<file path="config.mk">
export PLATFORM = ihp-sg13g2
export DESIGN_NAME = eight_bit_serial_subtractor
export DESIGN_NICKNAME = d
export VERILOG_FILES = /design/src/rtl/eight_bit_serial_subtractor_pkg.sv /design/src/rtl/eight_bit_serial_subtractor_full_subtractor.sv /design/src/rtl/eight_bit_serial_subtractor.sv
export SDC_FILE = /design/constraint.sdc
export NUM_CORES = 1
export LEC_CHECK = 0
export ABC_CLOCK_PERIOD_IN_PS = 1400
export BUFFER_PORTS_ARGS = -buffer_cell sg13g2_buf_2
export CORE_MARGIN = 20
export CORE_UTILIZATION = 60
export DETAILED_ROUTE_END_ITERATION = 6
export GPL_TIMING_DRIVEN = 0
export PLACE_DENSITY = 0.89
export SYNTH_ARGS = -nofsm -noshare
export SYNTH_HDL_FRONTEND = slang
export SYNTH_SLANG_ARGS = --single-unit
export TNS_END_PERCENT = 10
</file>
<file path="constraint.sdc">
create_clock -name clk -period 1.4 [get_ports clk]
set_input_delay 0.14 -clock clk [delete_from_list [all_inputs] [get_ports clk]]
set_output_delay 0.14 -clock clk [all_outputs]
set_load 0.05 [all_outputs]
</file>
<file path="src/rtl/eight_bit_serial_subtractor_pkg.sv">
// Shared definitions for the bit-serial subtractor.
//   DEFAULT_WIDTH : default operand/result width.
//   state_t       : control FSM encoding (IDLE, SHIFT, DONE).
//   cnt_width()   : width of the bit counter for a given operand width.
package eight_bit_serial_subtractor_pkg;

  localparam int DEFAULT_WIDTH = 8;

  typedef enum logic [1:0] {
    IDLE  = 2'b00,
    SHIFT = 2'b01,
    DONE  = 2'b10
  } state_t;

  // One extra bit over $clog2 so the counter can represent WIDTH itself.
  function automatic int cnt_width(input int width);
    return $clog2(width) + 1;
  endfunction

endpackage

</file>
<file path="src/rtl/eight_bit_serial_subtractor_full_subtractor.sv">
// One-bit full subtractor: computes a - b - bin.
// Ports:
//   a, b  : operand bits
//   bin   : borrow in
//   d     : difference bit
//   bout  : borrow out
module full_subtractor (
  input  logic a,
  input  logic b,
  input  logic bin,
  output logic d,
  output logic bout
);

  assign d    = a ^ b ^ bin;
  // A borrow is produced when b exceeds a, or when the bits are equal
  // and a borrow is already pending.
  assign bout = (~a & b) | (~(a ^ b) & bin);

endmodule

</file>
<file path="src/rtl/eight_bit_serial_subtractor.sv">
// Bit-serial subtractor: diff = a - b (mod 2^WIDTH), one bit per clock, LSB first.
// Ports:
//   clk    : clock, rising edge
//   rst_n  : asynchronous active-low reset
//   start  : request, honoured only in IDLE
//   a, b   : minuend / subtrahend, captured on the accepted start cycle
//   diff   : registered result, updated once per operation
//   bout   : registered final borrow (a < b unsigned)
//   busy   : high from the cycle after accept through the last shift cycle
//   done   : one-cycle pulse when diff/bout are updated
// Timing: start accepted at edge N -> done high after edge N+WIDTH+1.
module eight_bit_serial_subtractor
  import eight_bit_serial_subtractor_pkg::*;
#(
  parameter int WIDTH = DEFAULT_WIDTH
) (
  input  logic             clk,
  input  logic             rst_n,
  input  logic             start,
  input  logic [WIDTH-1:0] a,
  input  logic [WIDTH-1:0] b,
  output logic [WIDTH-1:0] diff,
  output logic             bout,
  output logic             busy,
  output logic             done
);

  localparam int CW = cnt_width(WIDTH);

  state_t           state;
  logic [WIDTH-1:0] a_sr;
  logic [WIDTH-1:0] b_sr;
  logic [WIDTH-1:0] res_sr;
  logic             brw;
  logic [CW-1:0]    cnt;

  logic             d_bit;
  logic             brw_next;

  // The only arithmetic in the datapath: one bit per cycle from the
  // low end of the operand shift registers.
  full_subtractor u_fs (
    .a    (a_sr[0]),
    .b    (b_sr[0]),
    .bin  (brw),
    .d    (d_bit),
    .bout (brw_next)
  );

  // NOTE: all state below uses non-blocking assignments so every register
  // samples the pre-edge values; blocking here would chain shifts within
  // one edge and break the serial ordering.
  always_ff @(posedge clk or negedge rst_n) begin
    if (!rst_n) begin
      state  <= IDLE;
      a_sr   <= '0;
      b_sr   <= '0;
      res_sr <= '0;
      brw    <= 1'b0;
      cnt    <= '0;
      diff   <= '0;
      bout   <= 1'b0;
      busy   <= 1'b0;
      done   <= 1'b0;
    end else begin
      done <= 1'b0;
      case (state)
        IDLE: begin
          if (start) begin
            a_sr   <= a;
            b_sr   <= b;
            res_sr <= '0;
            brw    <= 1'b0;
            cnt    <= '0;
            busy   <= 1'b1;
            state  <= SHIFT;
          end
        end

        SHIFT: begin
          // Result fills from the MSB side, so after WIDTH shifts the
          // first (LSB) difference bit has reached bit 0.
          res_sr <= {d_bit, res_sr[WIDTH-1:1]};
          a_sr   <= a_sr >> 1;
          b_sr   <= b_sr >> 1;
          brw    <= brw_next;
          cnt    <= cnt + CW'(1);
          if (cnt == CW'(WIDTH - 1)) begin
            busy  <= 1'b0;
            state <= DONE;
          end
        end

        DONE: begin
          diff  <= res_sr;
          bout  <= brw;
          done  <= 1'b1;
          state <= IDLE;
        end

        default: begin
          busy  <= 1'b0;
          state <= IDLE;
        end
      endcase
    end
  end

endmodule

</file>
<file path="ihp-sg13g2_excerpts/config.mk">
# Excerpt of ihp-sg13g2/config.mk
# The design's config.mk overrides what is set with ?=.
export DONT_USE_CELLS += \
sg13g2_lgcp_1 \
sg13g2_sighold \
sg13g2_slgcp_1 \
sg13g2_dfrbp_2
export IO_PLACER_V ?= Metal2
export IO_PLACER_H ?= Metal3
export CORE_MARGIN ?= 17.5
export PLACE_DENSITY ?= 0.65
export MIN_ROUTING_LAYER    ?= Metal2
export MAX_ROUTING_LAYER    ?= Metal5
</file>
<file path="ihp-sg13g2_excerpts/tech.lef">
# Excerpt of ihp-sg13g2/lef/sg13g2_tech.lef
LAYER Metal1
  TYPE ROUTING ;
  DIRECTION HORIZONTAL ;
  PITCH 0.42 ;
  WIDTH 0.16 ;
END Metal1
LAYER Metal2
  TYPE ROUTING ;
  DIRECTION VERTICAL ;
  PITCH 0.48 ;
  WIDTH 0.20 ;
END Metal2
LAYER Metal3
  TYPE ROUTING ;
  DIRECTION HORIZONTAL ;
  PITCH 0.42 ;
  WIDTH 0.20 ;
END Metal3
LAYER Metal4
  TYPE ROUTING ;
  DIRECTION VERTICAL ;
  PITCH 0.48 ;
  WIDTH 0.20 ;
END Metal4
LAYER Metal5
  TYPE ROUTING ;
  DIRECTION HORIZONTAL ;
  PITCH 0.42 ;
  WIDTH 0.20 ;
END Metal5
# Excerpt of ihp-sg13g2/lef/sg13g2_stdcell.lef
SITE CoreSite
  CLASS CORE ;
  SIZE 0.48 BY 3.78 ;
END CoreSite
</file>
<file path="ihp-sg13g2_excerpts/setRC.tcl">
# Excerpt of ihp-sg13g2/setRC.tcl
# Resistance in kohm and capacitance in pF, per um of wire. Final timing uses extracted values instead.
set_layer_rc -layer Metal2 -resistance 2.53519E-03 -capacitance 1.69121E-04
set_layer_rc -layer Metal3 -resistance 1.54329E-03 -capacitance 1.82832E-04
set_layer_rc -layer Metal4 -resistance 6.31424E-04 -capacitance 1.66454E-04
set_layer_rc -layer Metal5 -resistance 6.84051E-04 -capacitance 8.57431E-05
set_wire_rc -signal -resistance 2.07259E-03 -capacitance 1.73072E-04
set_wire_rc -clock -resistance 2.48603E-03 -capacitance 1.44812E-04
</file>
<file path="ihp-sg13g2_excerpts/cells.lib">
/* Excerpt of the cell library that the flow read, with its values unchanged. It holds, for a
   selection of cell families, the type with the most instances after synthesis of run 1. It also
   covers part of the worst setup path after layout of run 1. Some of that path's arcs have their
   delay table, in full. Other cells, attributes and tables are omitted. */
/* ihp-sg13g2/lib/sg13g2_stdcell_typ_1p20V_25C.lib */
library (sg13g2_stdcell_typ_1p20V_25C) {
  delay_model : table_lookup;
  capacitive_load_unit (1,pf);
  leakage_power_unit : "1pW";
  time_unit : "1ns";
  voltage_unit : "1V";
  input_threshold_pct_fall : 50;
  input_threshold_pct_rise : 50;
  nom_temperature : 25;
  nom_voltage : 1.2;
  output_threshold_pct_fall : 50;
  output_threshold_pct_rise : 50;
  slew_lower_threshold_pct_fall : 20;
  slew_lower_threshold_pct_rise : 20;
  slew_upper_threshold_pct_fall : 80;
  slew_upper_threshold_pct_rise : 80;
  operating_conditions (sg13g2_stdcell_typ_1p20V_25C) {
    process : 1;
    temperature : 25;
    voltage : 1.2;
  }
  lu_table_template (TIMING_DELAY_7x7ds1) {
    variable_1 : input_net_transition;
    variable_2 : total_output_net_capacitance;
  }
  cell (sg13g2_a21o_1) {
    area : 12.7008;
    cell_leakage_power : 158.296;
    pin (X) {
      direction : "output";
      function : "((A1*A2)+B1)";
    }
    pin (A1) {
      direction : "input";
      capacitance : 0.00271758;
      rise_capacitance : 0.00270998;
      fall_capacitance : 0.00272519;
    }
    pin (A2) {
      direction : "input";
      capacitance : 0.00280734;
      rise_capacitance : 0.00285139;
      fall_capacitance : 0.00276328;
    }
    pin (B1) {
      direction : "input";
      capacitance : 0.00263163;
      rise_capacitance : 0.00269596;
      fall_capacitance : 0.00256731;
    }
  }
  cell (sg13g2_and2_1) {
    area : 9.072;
    cell_leakage_power : 137.61;
    pin (X) {
      direction : "output";
      function : "(A*B)";
    }
    pin (A) {
      direction : "input";
      capacitance : 0.00254256;
      rise_capacitance : 0.00254437;
      fall_capacitance : 0.00254074;
    }
    pin (B) {
      direction : "input";
      capacitance : 0.00253612;
      rise_capacitance : 0.0025895;
      fall_capacitance : 0.00248274;
    }
  }
  cell (sg13g2_buf_1) {
    area : 7.2576;
    pin (X) {
      direction : "output";
      function : "A";
      timing () {
        related_pin : "A";
        timing_sense : positive_unate;
        timing_type : combinational;
        cell_rise (TIMING_DELAY_7x7ds1) {
          index_1 ("0.0186, 0.0966, 0.174, 0.3294, 0.6408, 1.263, 2.5074");
          index_2 ("0.001, 0.0234, 0.039, 0.0648, 0.108, 0.18, 0.3");
          values ( \
            "0.0497009, 0.115315, 0.158891, 0.230819, 0.350969, 0.551218, 0.884669", \
            "0.0829743, 0.149228, 0.192875, 0.26469, 0.385024, 0.585176, 0.91895", \
            "0.103788, 0.170779, 0.214343, 0.286279, 0.406452, 0.606907, 0.940268", \
            "0.132908, 0.202704, 0.246186, 0.317797, 0.437829, 0.63809, 0.971759", \
            "0.172056, 0.249008, 0.292117, 0.363637, 0.483223, 0.683356, 1.01661", \
            "0.224761, 0.315172, 0.358203, 0.429152, 0.5489, 0.747993, 1.08054", \
            "0.295565, 0.406667, 0.45348, 0.525325, 0.64542, 0.845755, 1.1786" \
          );
        }
      }
    }
    pin (A) {
      direction : "input";
      capacitance : 0.00226339;
      rise_capacitance : 0.00229273;
      fall_capacitance : 0.00223405;
    }
  }
  cell (sg13g2_dfrbpq_1) {
    area : 48.9888;
    cell_leakage_power : 510.516;
    pin (Q) {
      direction : "output";
      function : "IQ";
    }
    pin (CLK) {
      direction : "input";
      capacitance : 0.00276968;
      rise_capacitance : 0.00296935;
      fall_capacitance : 0.00253673;
    }
    pin (D) {
      direction : "input";
      capacitance : 0.00141962;
      rise_capacitance : 0.00140953;
      fall_capacitance : 0.00142972;
    }
    pin (RESET_B) {
      direction : "input";
      capacitance : 0.00508666;
      rise_capacitance : 0.00509659;
      fall_capacitance : 0.00507838;
    }
    ff (IQ,IQN) {
      clear : "RESET_B'";
      clocked_on : "CLK";
      next_state : "D";
    }
  }
  cell (sg13g2_mux2_1) {
    area : 18.144;
    cell_leakage_power : 246.339;
    pin (X) {
      direction : "output";
      function : "(!S*A0)+(S*A1)";
    }
    pin (A0) {
      direction : "input";
      capacitance : 0.00278055;
      rise_capacitance : 0.00282301;
      fall_capacitance : 0.00273808;
    }
    pin (A1) {
      direction : "input";
      capacitance : 0.00288461;
      rise_capacitance : 0.0029269;
      fall_capacitance : 0.00284232;
    }
    pin (S) {
      direction : "input";
      capacitance : 0.00505031;
      rise_capacitance : 0.00509659;
      fall_capacitance : 0.00500403;
    }
  }
  cell (sg13g2_nor2_2) {
    area : 10.8864;
    pin (Y) {
      direction : "output";
      function : "!(A+B)";
      timing () {
        related_pin : "A";
        timing_sense : negative_unate;
        timing_type : combinational;
        cell_rise (TIMING_DELAY_7x7ds1) {
          index_1 ("0.0186, 0.0966, 0.174, 0.3294, 0.6408, 1.263, 2.5074");
          index_2 ("0.001, 0.0234, 0.039, 0.0648, 0.108, 0.18, 0.3");
          values ( \
            "0.0393946, 0.106203, 0.15156, 0.226241, 0.351065, 0.55913, 0.905332", \
            "0.0627281, 0.136898, 0.183051, 0.258155, 0.383367, 0.591488, 0.938075", \
            "0.0745904, 0.16073, 0.209575, 0.286174, 0.411712, 0.620061, 0.966714", \
            "0.0886413, 0.198483, 0.254663, 0.338018, 0.468399, 0.678387, 1.02547", \
            "0.103554, 0.253653, 0.325128, 0.424193, 0.570256, 0.792368, 1.14477", \
            "0.12346, 0.326083, 0.422011, 0.551189, 0.728166, 0.984079, 1.36435", \
            "0.151259, 0.4223, 0.551574, 0.725507, 0.961217, 1.27751, 1.72753" \
          );
        }
      }
    }
    pin (A) {
      direction : "input";
      capacitance : 0.00580332;
      rise_capacitance : 0.0057576;
      fall_capacitance : 0.00584904;
    }
    pin (B) {
      direction : "input";
      capacitance : 0.00560432;
      rise_capacitance : 0.00575112;
      fall_capacitance : 0.00545751;
    }
  }
  cell (sg13g2_o21ai_1) {
    area : 9.072;
    cell_leakage_power : 126.64;
    pin (Y) {
      direction : "output";
      function : "!((A1+A2)*B1)";
    }
    pin (A1) {
      direction : "input";
      capacitance : 0.00337155;
      rise_capacitance : 0.00346418;
      fall_capacitance : 0.00327892;
    }
    pin (A2) {
      direction : "input";
      capacitance : 0.0033406;
      rise_capacitance : 0.00352754;
      fall_capacitance : 0.00315366;
    }
    pin (B1) {
      direction : "input";
      capacitance : 0.00320963;
      rise_capacitance : 0.00329962;
      fall_capacitance : 0.00311964;
    }
  }
  cell (sg13g2_or2_1) {
    area : 9.072;
    pin (X) {
      direction : "output";
      function : "(A+B)";
      timing () {
        related_pin : "B";
        timing_sense : positive_unate;
        timing_type : combinational;
        cell_rise (TIMING_DELAY_7x7ds1) {
          index_1 ("0.0186, 0.0966, 0.174, 0.3294, 0.6408, 1.263, 2.5074");
          index_2 ("0.001, 0.0234, 0.039, 0.0648, 0.108, 0.18, 0.3");
          values ( \
            "0.0521907, 0.117816, 0.161141, 0.232647, 0.352077, 0.551049, 0.882594", \
            "0.0863646, 0.152687, 0.196159, 0.267878, 0.387377, 0.586647, 0.917926", \
            "0.107793, 0.174958, 0.218268, 0.289655, 0.40913, 0.608383, 0.940146", \
            "0.137422, 0.208057, 0.251153, 0.322367, 0.44155, 0.640166, 0.97187", \
            "0.17784, 0.256269, 0.299015, 0.369789, 0.488455, 0.687615, 1.01918", \
            "0.228646, 0.320902, 0.363674, 0.434384, 0.553135, 0.751489, 1.08225", \
            "0.29044, 0.405485, 0.452266, 0.524548, 0.644337, 0.84397, 1.17449" \
          );
        }
      }
    }
    pin (A) {
      direction : "input";
      capacitance : 0.00246875;
      rise_capacitance : 0.0024593;
      fall_capacitance : 0.00247819;
    }
    pin (B) {
      direction : "input";
      capacitance : 0.00229712;
      rise_capacitance : 0.00234896;
      fall_capacitance : 0.00224527;
    }
  }
}
</file>
Yosys cells after proc, flatten, opt, wreduce, memory -nomap -nowiden
Index checks and enable logic that the tools add are counted.
Storage, ports and cells
  word-level logic and storage cells: 46
  bits in registers: 42
  input port bits: 19
  output and inout port bits: 11
Cells by class
  muxes and demuxes: 17
  reduce and logical (&&, ||, !) cells: 5
  bitwise gates (word level): 8
  equality and inequality tests: 5
  $add $sub $neg: 1
Operators with widths (count)
  $pmux W8 S2: 3
  $mux W8: 3
  $pmux W4 S2: 1
  $add A4 B1 Y4 const B: 1
  $eq A4 B3 Y1 const B: 1
  $mux W1: 4
  $mux W2: 2
  $mux W4: 1
  $ne A2 B2 Y1 const B: 2
  $pmux W2 S2: 1
  $reduce_and A2 Y1: 2
  $not A1 Y1: 3
  $pmux W1 S3: 1
  $reduce_and A3 Y1: 1
  $and A1 B1 Y1: 2
  $eq A2 B1 Y1 const B: 1
  $eq A2 B2 Y1 const B: 1
  $logic_not A2 Y1: 1
  $pmux W1 S2: 1
  $reduce_bool A2 Y1: 1
  $xor A1 B1 Y1: 2
  $or A1 B1 Y1: 1

Longest topological paths before layout
Gate-level depths: netlist of run 1.
  depth after elaboration: 5
  mapped depth: 5
  gate-level depth less buffers: 3

By module
A second synthesis of run 1 with hierarchy kept.
Unflattened totals
  cell total of the unflattened synthesis: 146
  area total of the unflattened synthesis: 3489.0 sq um
By module, submodules not included
  eight_bit_serial_subtractor: area each 3436.4 sq um, cells an instance 141, instances 1, sequential area each 2057.5 sq um
  full_subtractor: area each 52.6 sq um, cells an instance 5, instances 1, sequential area each 0.0 sq um

Worst setup path before layout of run 1
No wires, ideal clock.
  path kind: register -> register
  start: reg state[0]
  end: reg a_sr[6]
  arrival time: 0.754 ns
  data required time: 1.278 ns
  cell stages (with the launch flop): 6
  period minus slack after synthesis: 0.876 ns
  path buffers: 2
  setup slack: 0.524 ns
  setup time: 0.122 ns
  cells stage by stage: dfrbpq_1 nor2_2 or2_1 buf_8 buf_8 mux2_1
On the way
  longest elaborated chain between the ends: 3
  elaborated cells on any way between the ends: 6
  those cells by class: eq/ne: 2; mux: 1; reduce/logical: 3
RTL lines
  start: declaration: RTL line eight_bit_serial_subtractor.sv:30  | state_t state;
  start signal: assignment: RTL line eight_bit_serial_subtractor.sv:55  | state <= IDLE;
  start signal: assignment: RTL line eight_bit_serial_subtractor.sv:76  | state <= SHIFT;
  start signal: assignment: RTL line eight_bit_serial_subtractor.sv:90  | state <= DONE;
  $eq A2 B1 Y1 or $logic_not A2 Y1 (tied branches): RTL line eight_bit_serial_subtractor.sv:67  | case (state)
  $reduce_bool A2 Y1 (no source line) or $ne A2 B2 Y1 (tied branches)
  $reduce_and A2 Y1 (no source line)
  end signal: assignment: RTL line eight_bit_serial_subtractor.sv:84  | a_sr <= a_sr >> 1;
  end: declaration: RTL line eight_bit_serial_subtractor.sv:31  | logic [WIDTH-1:0] a_sr;
Parallel ways exist; a longest one is shown, timed or not.
A chain may end at the register's enable or synchronous reset.

Worst setup path after layout of run 1
  start: reg state[0]
  end: reg a_sr[4]
The elaborated chain is that of the path after synthesis.

Use of the excerpt's cells after synthesis of run 1
Instances and area
  dfrbpq_1: count 42, total area 2057.5 sq um
  mux2_1: count 40, total area 725.8 sq um
  o21ai_1: count 13, total area 117.9 sq um
  and2_1: count 8, total area 72.6 sq um
  a21o_1: count 7, total area 88.9 sq um
  or2_1: count 3, total area 27.2 sq um
  nor2_2: count 1, total area 10.9 sq um
  other types (16): count 32, total area 408.2 sq um
  all cells: count 146, total area 3509.0 sq um

Slew, load and delay along the final worst setup path of run 1
With extracted wires. A load is pins plus wire; the timer also models wire resistance, so a delay can differ from the table's value at that load.
Start of the path
  path kind: register -> register
  clock arrival at the launching flip-flop: 0.2228 ns
Arc by arc
  dfrbpq_1: arc CLK -> Q, transitions rise -> fall, input wire delay 0.0000 ns, input slew 0.0430 ns, output load 0.0436 pF, arc delay 0.2656 ns, arrival at the output 0.4885 ns
  nor2_2: arc A -> Y, transitions fall -> rise, input wire delay 0.0005 ns, input slew 0.1384 ns, output load 0.0307 pF, arc delay 0.1717 ns, arrival at the output 0.6606 ns
  or2_1: arc B -> X, transitions rise -> rise, input wire delay 0.0006 ns, input slew 0.1468 ns, output load 0.0096 pF, arc delay 0.1258 ns, arrival at the output 0.7871 ns
  buf_8: arc A -> X, transitions rise -> rise, input wire delay 0.0001 ns, input slew 0.0506 ns, output load 0.0467 pF, arc delay 0.0891 ns, arrival at the output 0.8763 ns
  buf_16: arc A -> X, transitions rise -> rise, input wire delay 0.0007 ns, input slew 0.0364 ns, output load 0.0164 pF, arc delay 0.0676 ns, arrival at the output 0.9446 ns
  buf_1: arc A -> X, transitions rise -> rise, input wire delay 0.0001 ns, input slew 0.0189 ns, output load 0.0505 pF, arc delay 0.1905 ns, arrival at the output 1.1351 ns
  mux2_1: arc S -> X, transitions rise -> fall, input wire delay 0.0012 ns, input slew 0.2104 ns, output load 0.0042 pF, arc delay 0.2097 ns, arrival at the output 1.3460 ns
End of the path
  arrival time: 1.3460 ns
  data required time: 1.5051 ns
  setup slack: 0.1591 ns

==> results of run 1 <==
cells by family after synthesis:
logic type | after synthesis
AND/OR/NAND/NOR | 26
XOR/XNOR | 2
flip-flops | 42
AO/OA/AOI/OAI | 24
multiplexers | 40
buffers and inverters | 12
worst paths after layout:
kind,end,from,slack (ps),depth (start not counted)
min,b_sr[7],b[7],120,3
max in group asynchronous,cnt[2],rst_n,620,4
max,a_sr[4],state[0],160,6
min reg2reg,res_sr[7],res_sr[7],320,2
min in group asynchronous,res_sr[5],rst_n,230,2
max reg2reg,a_sr[4],state[0],160,6
flip-flops by register name, summed over array words and instances (netlist names):
signal	count
res_sr	8
a_sr	8
bout	1
cnt	4
b_sr	8
busy	1
brw	1
state	2
done	1
diff	8
final cells by class:
| class | count | area, um^2 |
|---|---|---|
| clock buffer | 9 | 130.6 |
| inverter | 5 | 27.22 |
| multi-input combinational | 92 | 1239 |
| timing repair buffer | 41 | 350.2 |
| fill | 226 | 1424 |
| sequential | 42 | 2058 |
| buffer | 7 | 185.1 |
| clock inverter | 6 | 32.66 |
synth_stat cells:
cell	instances	area [um^2]
nor2_1	1	7.258
nand2_1	4	29.03
a21oi_1	2	18.14
mux2_1	40	725.8
nand2b_2	1	14.52
nand3_1	2	18.14
nand3b_1	1	12.70
buf_16	2	90.72
dfrbpq_1	42	2058
xnor2_1	2	29.03
buf_2	1	9.072
nor3_1	1	9.072
nor2_2	1	10.89
inv_1	5	27.22
buf_4	1	14.52
buf_8	3	70.76
nor2b_1	2	18.14
a22oi_1	2	21.70
or2_1	3	27.22
and2_1	8	72.58
o21ai_1	13	117.9
a21o_1	7	88.91
nand2b_1	2	18.14
worst min-delay path, stage by stage:
cell	delay [ps]
buf_2	60
a22oi_1	70
o21ai_1	60
power by group through the flow:
stage	combinational [mW]	clock (mW)	sequential, mW
after global routing	1.46	0.576	2.55
after detailed placement	1.35	0	2.53
after floorplan	0.946	0	2.61
after global placement	1.28	0	2.50
final	1.35	0.519	2.51
after CTS	1.36	0.528	2.51
per-layer routing:
layer   track usage  share of wire  wire length [um]  vias to the layer above
Metal1            -              -                 -                      650
Metal2       0.1551           0.56              3062                      600
Metal3      0.08898           0.42              2280                       21
Metal4            0          0.025               136                        0
Metal5            0              0                 0                        -
==> flow_metrics.py, run 1 <==
metrics = {
    "logic_synthesis": {
        "synth_seq_area_share": 0.5864,
        "yosys_warnings": 1,
        "synthesis.area_um2": 3509,
        "synth_compound_area_frac": 0.07030,
        "synth_simple_gate_area_frac": 0.06774,
        "synth-xor-area-share": 0.008273,
        "ys_ff_latch": 42,
        "syn_avg_cell_area_um2": 24.03,
        "muxShareOfSynthArea": 0.2068,
        "syn_nets": 165,
        "synth_comb_area_leader": "multiplexers",
        "yosysUniqueCellTypes": 23,
        "netlist_instances": 146,
    },
    "timing": {
        "timing.fmax_ghz": 0.8059,
        "skew_ps": 9.363,
        "hold_viol": 0,
        "finalSetupViolations": 0,
        "whs_ps": 119.9,
        "fin_crit_ps": 1241,
        "max-slew-margin-rel": 0.8876,
        "setup_tns_ps": 0,
        "worst_slew_pin_slew_ps": 281.9,
        "post-route-period-util": 0.8864,
        "rsz0062_at_grt": "no",
        "slew_viol_final": 0,
        "drv_fanout": 0,
        "setup_ws_ps": 159.1,
    },
    "power_and_ir_drop": {
        "power_density_nw_per_um2": 1089,
        "p_int_mw": 3.323,
        "swShare": 0.2413,
        "seqPwrFrac": 0.573,
        "p_total_mw": 4.379,
        "p_comb_frac": 0.309,
        "leakagePower_nw": 118.2,
        "ir_drop_mv": 8.013,
        "p_switching_mw": 1.057,
        "clockPowerShare": 0.119,
    },
    "cells_and_area": {
        "nets": 217,
        "final_area_um2": 4023,
        "fin_util": 0.7385,
        "final_cell_mix": "dfrbpq_1 (42), mux2_1 (40), buf_2 (30)",
        "antenna_cells": 0,
        "layout_commonest_cell": "dfrbpq_1",
        "area_delta_synth_final_pct": 14.63,
        "stdcell_count": 202,
        "drive_gt1_frac": 0.2327,
    },
    "floorplanning": {
        "die_h_um": 116.5,
        "die_width_um": 116.5,
        "initial_core_util": 0.6442,
        "core_um2": 5447,
        "die_area_um2": 13570,
        "n_tap_cell": 0,
        "ios": 30,
        "num_rows": 19,
    },
    "clocking": {
        "clk-insertion-delay-late_ps": 230,
        "cts_setup_buffers": 0,
        "cts.sinks": 42,
        "post_cts_resized": 0,
        "ctsRootBufferMaster": "buf_4",
        "cts_max_level": 3,
        "numCtsBuffers": 9,
        "clkTransAtPathRegs_ps": 50,
        "cts_tree": "done",
        "ctsHoldBuffers": 0,
        "clk_path_buf_depth": 2,
    },
    "global_route": {
        "grt_max_degree": 9,
        "grt_pass1_wl_mm": 8.870,
        "antenna_found_initial": 0,
        "grt_overflow_total": 0,
        "first_global_vias": 1365,
        "track_usage": 0.05891,
    },
    "routing": {
        "route.detailed.drc": 0,
        "drt-total-wl_mm": 5.479,
        "num_vias": 1271,
        "drtIter0Drc": 45,
        "viasPerCell": 6.292,
        "final_antenna_net_count": 0,
        "firstDrtPassIters": 4,
        "wl_per_cell_um": 27.12,
    },
    "setup_path": {
        "cpPeakStageDelay_ps": 270,
        "critical_path_class": "register to register",
        "arrival_ps": 1350,
        "setup.worst_path.start_class": "register",
        "crit_family": "buffers and inverters",
        "cp-end-kind": "register",
        "crit_buf_inv": 3,
        "cp_max_fo": 8,
        "crit_path_cell_trace": "nor2_2 -> or2_1 -> buf_8 -> buf_16 -> buf_1 -> mux2_1",
        "slowest_stage": "dfrbpq_1",
        "cp_data_required_time_ps": 1510,
    },
    "placed_design": {
        "placedCellCount": 187,
        "place_ws_ps": 174.3,
        "placed_area_um2": 3859,
        "hpwlAfterDp_mm": 4.288,
        "place.gp.congestion": 0.5207,
        "port_buffers": 29,
    },
    "status": {
        "status": "completed",
    },
    "job": {
        "cap_violations": 0,
    },
    "min_path": {
        "min_path_type": "primary input to register",
    },
}
No activity file was read; power rests on OpenSTA's default activity.
==> inputs of run 2 (changes only) <==
--- a/config.mk
+++ b/config.mk
@@ -5,13 +5,13 @@
 export SDC_FILE = /design/constraint.sdc
 export NUM_CORES = 1
 export LEC_CHECK = 0
-export ABC_CLOCK_PERIOD_IN_PS = 1400
+export ABC_CLOCK_PERIOD_IN_PS = 1300
 export BUFFER_PORTS_ARGS = -buffer_cell sg13g2_buf_2
 export CORE_MARGIN = 20
-export CORE_UTILIZATION = 60
+export CORE_UTILIZATION = 56
 export DETAILED_ROUTE_END_ITERATION = 6
 export GPL_TIMING_DRIVEN = 0
-export PLACE_DENSITY = 0.89
+export PLACE_DENSITY = 0.84
 export SYNTH_ARGS = -nofsm -noshare
 export SYNTH_HDL_FRONTEND = slang
 export SYNTH_SLANG_ARGS = --single-unit
==> constraint.sdc (replaced) <==
create_clock -name clk -period 1.3 [get_ports clk]
set_input_delay 0.13 -clock clk [delete_from_list [all_inputs] [get_ports clk]]
set_output_delay 0.13 -clock clk [all_outputs]
set_load 0.05 [all_outputs]
==> flow_metrics.py, run 2 (synthesis results as in run 1) <==
metrics = {
    "min_path": {
        "hp-start": "b[7]",
        "min_path_type": "primary input to register",
        "holdPathEnd": "b_sr[7]",
        "hold_depth": 3,
    },
    "routing": {
        "route.detailed.drc": 0,
        "viasPerCell": 6.099,
        "drt-total-wl_mm": 5.433,
        "num_vias": 1232,
        "final_antenna_net_count": 0,
        "firstDrtPassIters": 4,
        "drtIter0Drc": 42,
        "wl_per_cell_um": 26.90,
    },
    "placed_design": {
        "place_ws_ps": 58.94,
        "port_buffers": 29,
        "place.gp.congestion": 0.4889,
        "placed_area_um2": 3859,
        "hpwlAfterDp_mm": 4.159,
        "placedCellCount": 187,
    },
    "clocking": {
        "clk_path_buf_depth": 2,
        "cts_tree": "done",
        "clkTransAtPathRegs_ps": 50,
        "clk-insertion-delay-late_ps": 220,
        "ctsRootBufferMaster": "buf_4",
        "cts.sinks": 42,
        "cts_setup_buffers": 0,
        "cts_max_level": 3,
        "numCtsBuffers": 9,
    },
    "setup_path": {
        "r2r_end": "a_sr[6]",
        "arrival_ps": 1300,
        "cp_max_fo": 8,
        "r2r_slack_ps": 110,
        "cp-end-kind": "register",
        "r2r_cells": 6,
        "crit_path_start": "state[0]",
        "cp_common_cell": "buf_8",
        "reg2reg_from": "state[0]",
        "slowest_stage": "dfrbpq_1",
        "cp_data_required_time_ps": 1410,
        "critical_path_class": "register to register",
        "cpPeakStageDelay_ps": 260,
        "setup.worst_path.start_class": "register",
        "crit_path_cell_trace": "nor2_2 -> or2_1 -> buf_8 -> buf_8 -> buf_1 -> mux2_1",
    },
    "timing": {
        "drv_fanout": 0,
        "worst_slew_pin_slew_ps": 274.3,
        "timing.fmax_ghz": 0.8392,
        "whs_ps": 126.1,
        "skew_ps": 5.765,
        "rsz0062_at_grt": "no",
        "slew_viol_final": 0,
        "setup_ws_ps": 108.4,
        "finalSetupViolations": 0,
        "hold_viol": 0,
        "max-slew-margin-rel": 0.8906,
        "setup_tns_ps": 0,
        "post-route-period-util": 0.9167,
        "fin_crit_ps": 1192,
    },
    "power_and_ir_drop": {
        "swShare": 0.2401,
        "seqPwrFrac": 0.570,
        "leakagePower_nw": 148.4,
        "p_switching_mw": 1.131,
        "p_int_mw": 3.580,
        "p_comb_frac": 0.309,
        "clockPowerShare": 0.121,
        "power_density_nw_per_um2": 1171,
        "ir_drop_mv": 10.36,
    },
    "global_route": {
        "first_global_vias": 1373,
        "grt_max_degree": 9,
        "antenna_found_initial": 0,
        "track_usage": 0.05731,
        "grt_overflow_total": 0,
        "grt_pass1_wl_mm": 8.884,
    },
    "cells_and_area": {
        "seqCellArea_um2": 2058,
        "nets": 217,
        "multi_input_area_um2": 1239,
        "layout_commonest_cell": "dfrbpq_1",
        "stdcell_count": 202,
        "antenna_cells": 0,
        "drive_gt1_frac": 0.2376,
        "n_fill_cell": 275,
        "final_area_um2": 4024,
        "area_delta_synth_final_pct": 14.68,
        "final_cell_mix": "dfrbpq_1 (42), mux2_1 (40), buf_2 (31)",
    },
    "floorplanning": {
        "die_area_um2": 14200,
        "core_um2": 5951,
        "die_h_um": 119.2,
        "num_rows": 20,
        "n_tap_cell": 0,
        "die_width_um": 119.2,
        "ios": 30,
        "initial_core_util": 0.5896,
    },
    "job": {
        "cap_violations": 0,
    },
    "status": {
        "status": "completed",
    },
}
[run 2: cell type report]
class | instances | area share
sequential | 42 | 0.5113
multi-input combinational | 92 | 0.3079
timing repair buffer | 41 | 0.08747
buffer | 7 | 0.04599
clock buffer | 9 | 0.03246
clock inverter | 6 | 0.008115
inverter | 5 | 0.006763
[run 2: worst max-delay path by stage]
| stage | endpoint | slack (ps) | cells past startpoint |
|---|---|---|---|
| 2_1_floorplan | a_sr[6] | 420 | 5 |
| 3_3_place_gp | a_sr[6] | 310 | 5 |
| 3_5_place_dp | a_sr[4] | 60 | 6 |
| 4_1_cts | a_sr[4] | 50 | 6 |
| 5_1_grt | a_sr[6] | 40 | 6 |
| 6_report | a_sr[6] | 110 | 6 |
[run 2: critical path, delay by kind of cell (launching register included)]
family	cells	cell delay, ps
simple gates	2	290
buf+inv	3	330
mux	1	200
flops	1	260
[run 2: power by group through the flow]
stage | combinational [mW] | clock, mW | sequential (mW)
2_1_floorplan | 1.02 | 0 | 2.81
3_3_place_gp | 1.39 | 0 | 2.69
3_5_place_dp | 1.47 | 0 | 2.72
4_1_cts | 1.47 | 0.580 | 2.69
5_1_grt | 1.57 | 0.629 | 2.73
6_report | 1.45 | 0.569 | 2.69
[run 2: what timing repair did]
action / in CTS / in global routing
gates resized for setup: 0 / 1
hold buffers: 0 / 0
endpoints found under the hold margin: 0 / 0
setup endpoints to repair: 0 / 8
[run 2: metrics by stage]
step / power [mW] / utilization
2_1_floorplan: 3.829 / -
3_3_place_gp: 4.076 / 0.6338
3_5_place_dp: 4.183 / 0.6485
4_1_cts: 4.747 / 0.6759
5_1_grt: 4.934 / 0.6762
6_report: 4.711 / 0.6762
[run 2: metal layers]
| layer | routed length (um) | global-route usage | vias up |
|---|---|---|---|
| Metal5 | 4 | 0 | - |
| Metal4 | 112 | 0 | 4 |
| Metal3 | 2227 | 0.08534 | 16 |
| Metal2 | 3088 | 0.1528 | 562 |
| Metal1 | - | - | 650 |
==> inputs of run 3 (changes only) <==
--- a/config.mk
+++ b/config.mk
@@ -5,13 +5,14 @@
 export SDC_FILE = /design/constraint.sdc
 export NUM_CORES = 1
 export LEC_CHECK = 0
-export ABC_CLOCK_PERIOD_IN_PS = 1300
+export ABC_CLOCK_PERIOD_IN_PS = 1400
 export BUFFER_PORTS_ARGS = -buffer_cell sg13g2_buf_2
 export CORE_MARGIN = 20
-export CORE_UTILIZATION = 56
+export CORE_UTILIZATION = 60
 export DETAILED_ROUTE_END_ITERATION = 6
 export GPL_TIMING_DRIVEN = 0
-export PLACE_DENSITY = 0.84
+export PLACE_DENSITY = 0.86
+export SETUP_SLACK_MARGIN = 0.4
 export SYNTH_ARGS = -nofsm -noshare
 export SYNTH_HDL_FRONTEND = slang
 export SYNTH_SLANG_ARGS = --single-unit
==> constraint.sdc (replaced) <==
create_clock -name clk -period 1.4 [get_ports clk]
set_input_delay 0.14 -clock clk [delete_from_list [all_inputs] [get_ports clk]]
set_output_delay 0.14 -clock clk [all_outputs]
set_load 0.05 [all_outputs]
==> flow_metrics.py, run 3 (synthesis results as in run 1) <==
metrics = {
    "setup_path": {
        "slowest_stage": "dfrbpq_2",
        "crit_path_cell_trace": "nor2_2 -> or2_1 -> buf_8 -> buf_8 -> buf_4 -> mux2_1",
        "cpPeakStageDelay_ps": 230,
        "cp-end-kind": "register",
        "arrival_ps": 1100,
        "setup.worst_path.start_class": "register",
        "cp_data_required_time_ps": 1510,
        "cp_common_cell": "buf_8",
        "critical_path_class": "register to register",
        "cp_max_fo": 8,
    },
    "placed_design": {
        "port_buffers": 29,
        "hpwlAfterDp_mm": 4.306,
        "place.gp.congestion": 0.5191,
        "place_ws_ps": 118.1,
        "placedCellCount": 187,
    },
    "timing": {
        "slew_viol_final": 0,
        "hold_viol": 0,
        "drv_fanout": 0,
        "timing.fmax_ghz": 1.008,
        "post-route-period-util": 0.7083,
        "finalSetupViolations": 0,
        "rsz0062_at_grt": "yes",
        "setup_ws_ps": 408.3,
        "worst_slew_pin_slew_ps": 232.7,
        "max-slew-margin-rel": 0.9072,
        "setup_tns_ps": 0,
        "fin_crit_ps": 991.7,
        "skew_ps": 3.930,
    },
    "routing": {
        "num_vias": 1294,
        "firstDrtPassIters": 4,
        "route.detailed.drc": 0,
        "viasPerCell": 6.133,
        "drt-metal2-wl_mm": 3.460,
        "wl_per_cell_um": 27.73,
        "wl_metal4_um": 55,
        "dr_wl_metal3_mm": 2.333,
        "drt-total-wl_mm": 5.850,
        "final_antenna_net_count": 0,
        "drtIter0Drc": 52,
    },
    "floorplanning": {
        "die_width_um": 116.5,
        "ios": 30,
        "die_h_um": 116.5,
        "core_um2": 5447,
        "initial_core_util": 0.6442,
        "n_tap_cell": 0,
        "die_area_um2": 13570,
        "num_rows": 19,
    },
    "cells_and_area": {
        "final_cell_mix": "mux2_1 (40), dfrbpq_1 (40), buf_2 (31)",
        "nets": 226,
        "antenna_cells": 0,
        "area_delta_synth_final_pct": 17.89,
        "n_fill_cell": 217,
        "drive_gt1_frac": 0.2559,
        "stdcell_count": 211,
        "fin_util": 0.7595,
    },
    "clocking": {
        "cts_max_level": 3,
        "numCtsBuffers": 9,
        "clk-insertion-delay-late_ps": 230,
        "clk_path_buf_depth": 2,
        "cts.sinks": 42,
        "ctsHoldBuffers": 0,
        "cts_tree": "done",
        "ctsRootBufferMaster": "buf_4",
        "clkTransAtPathRegs_ps": 50,
    },
    "global_route": {
        "grt_max_degree": 9,
        "grt_overflow_total": 0,
        "grt_pass1_wl_mm": 9.273,
        "track_usage": 0.06302,
        "first_global_vias": 1383,
        "antenna_found_initial": 0,
    },
    "power_and_ir_drop": {
        "power_density_nw_per_um2": 1086,
        "ir_drop_mv": 4.574,
        "leakagePower_nw": 115.9,
    },
    "min_path": {
        "min_path_type": "primary input to register",
    },
    "status": {
        "status": "completed",
    },
    "job": {
        "cap_violations": 0,
    },
}
==> run 3: worst paths after layout <==
kind	start	end	slack (ps)	cells past startpoint
max	state[0]	a_sr[6]	410	6
max reg2reg	state[0]	a_sr[6]	410	6
min	b[7]	b_sr[7]	130	3
min in group asynchronous	rst_n	diff[5]	220	2
min reg2reg	diff[7]	diff[7]	320	1
max in group asynchronous	rst_n	cnt[1]	610	4
==> run 3: worst max-delay path, delay by kind of cell, from the launching register on <==
kind	cells	cell delay, ps
buffers and inverters	3	270
DFF	1	230
muxes	1	160
and+or+nand+nor	2	220
==> run 3: area by class of cell <==
| cell class | instances | area [um^2] | area share |
|---|---|---|---|
| inverters | 5 | 27.22 | 0.006579 |
| clock inverters | 6 | 32.66 | 0.007895 |
| repair buffers | 50 | 457.2 | 0.1105 |
| multi-input cells | 92 | 1243 | 0.3004 |
| clock buffers | 9 | 130.6 | 0.03158 |
| plain buffers | 7 | 185.1 | 0.04474 |
| flip-flops and latches | 42 | 2061 | 0.4982 |
==> run 3: routing by layer <==
metal   vias to the layer above  share of wire  global-route usage
Metal3                       16           0.40             0.09546
Metal1                      668              -                   -
Metal4                        0         0.0094                   0
Metal5                        -              0                   0
Metal2                      610           0.59              0.1655
==> run 3: what timing repair did <==
action / CTS / global route
setup buffers: 3 / 6
pin swaps: 1 / 2
endpoints found under the setup margin: 29 / 23
gates resized for setup: 9 / 3
==> run 3: per-stage QoR <==
| stage | hold slack, ps | instance area, um^2 | total power [mW] |
|---|---|---|---|
| after global placement | 282.3 | 3772 | 3.783 |
| after floorplan | 237.0 | 3509 | 3.555 |
| after global routing | 104.7 | 4137 | 4.697 |
| final | 128.0 | 4137 | 4.494 |
| after CTS | 117.2 | 4070 | 4.457 |
| after detailed placement | 307.8 | 3859 | 3.899 |
==> run 3: report_power, final <==
part           total [mW]  internal [mW]  switching (mW)
clock               0.526          0.249           0.277
sequential           2.51           2.29           0.214
combinational        1.46          0.850           0.611
total                4.49           3.39            1.10
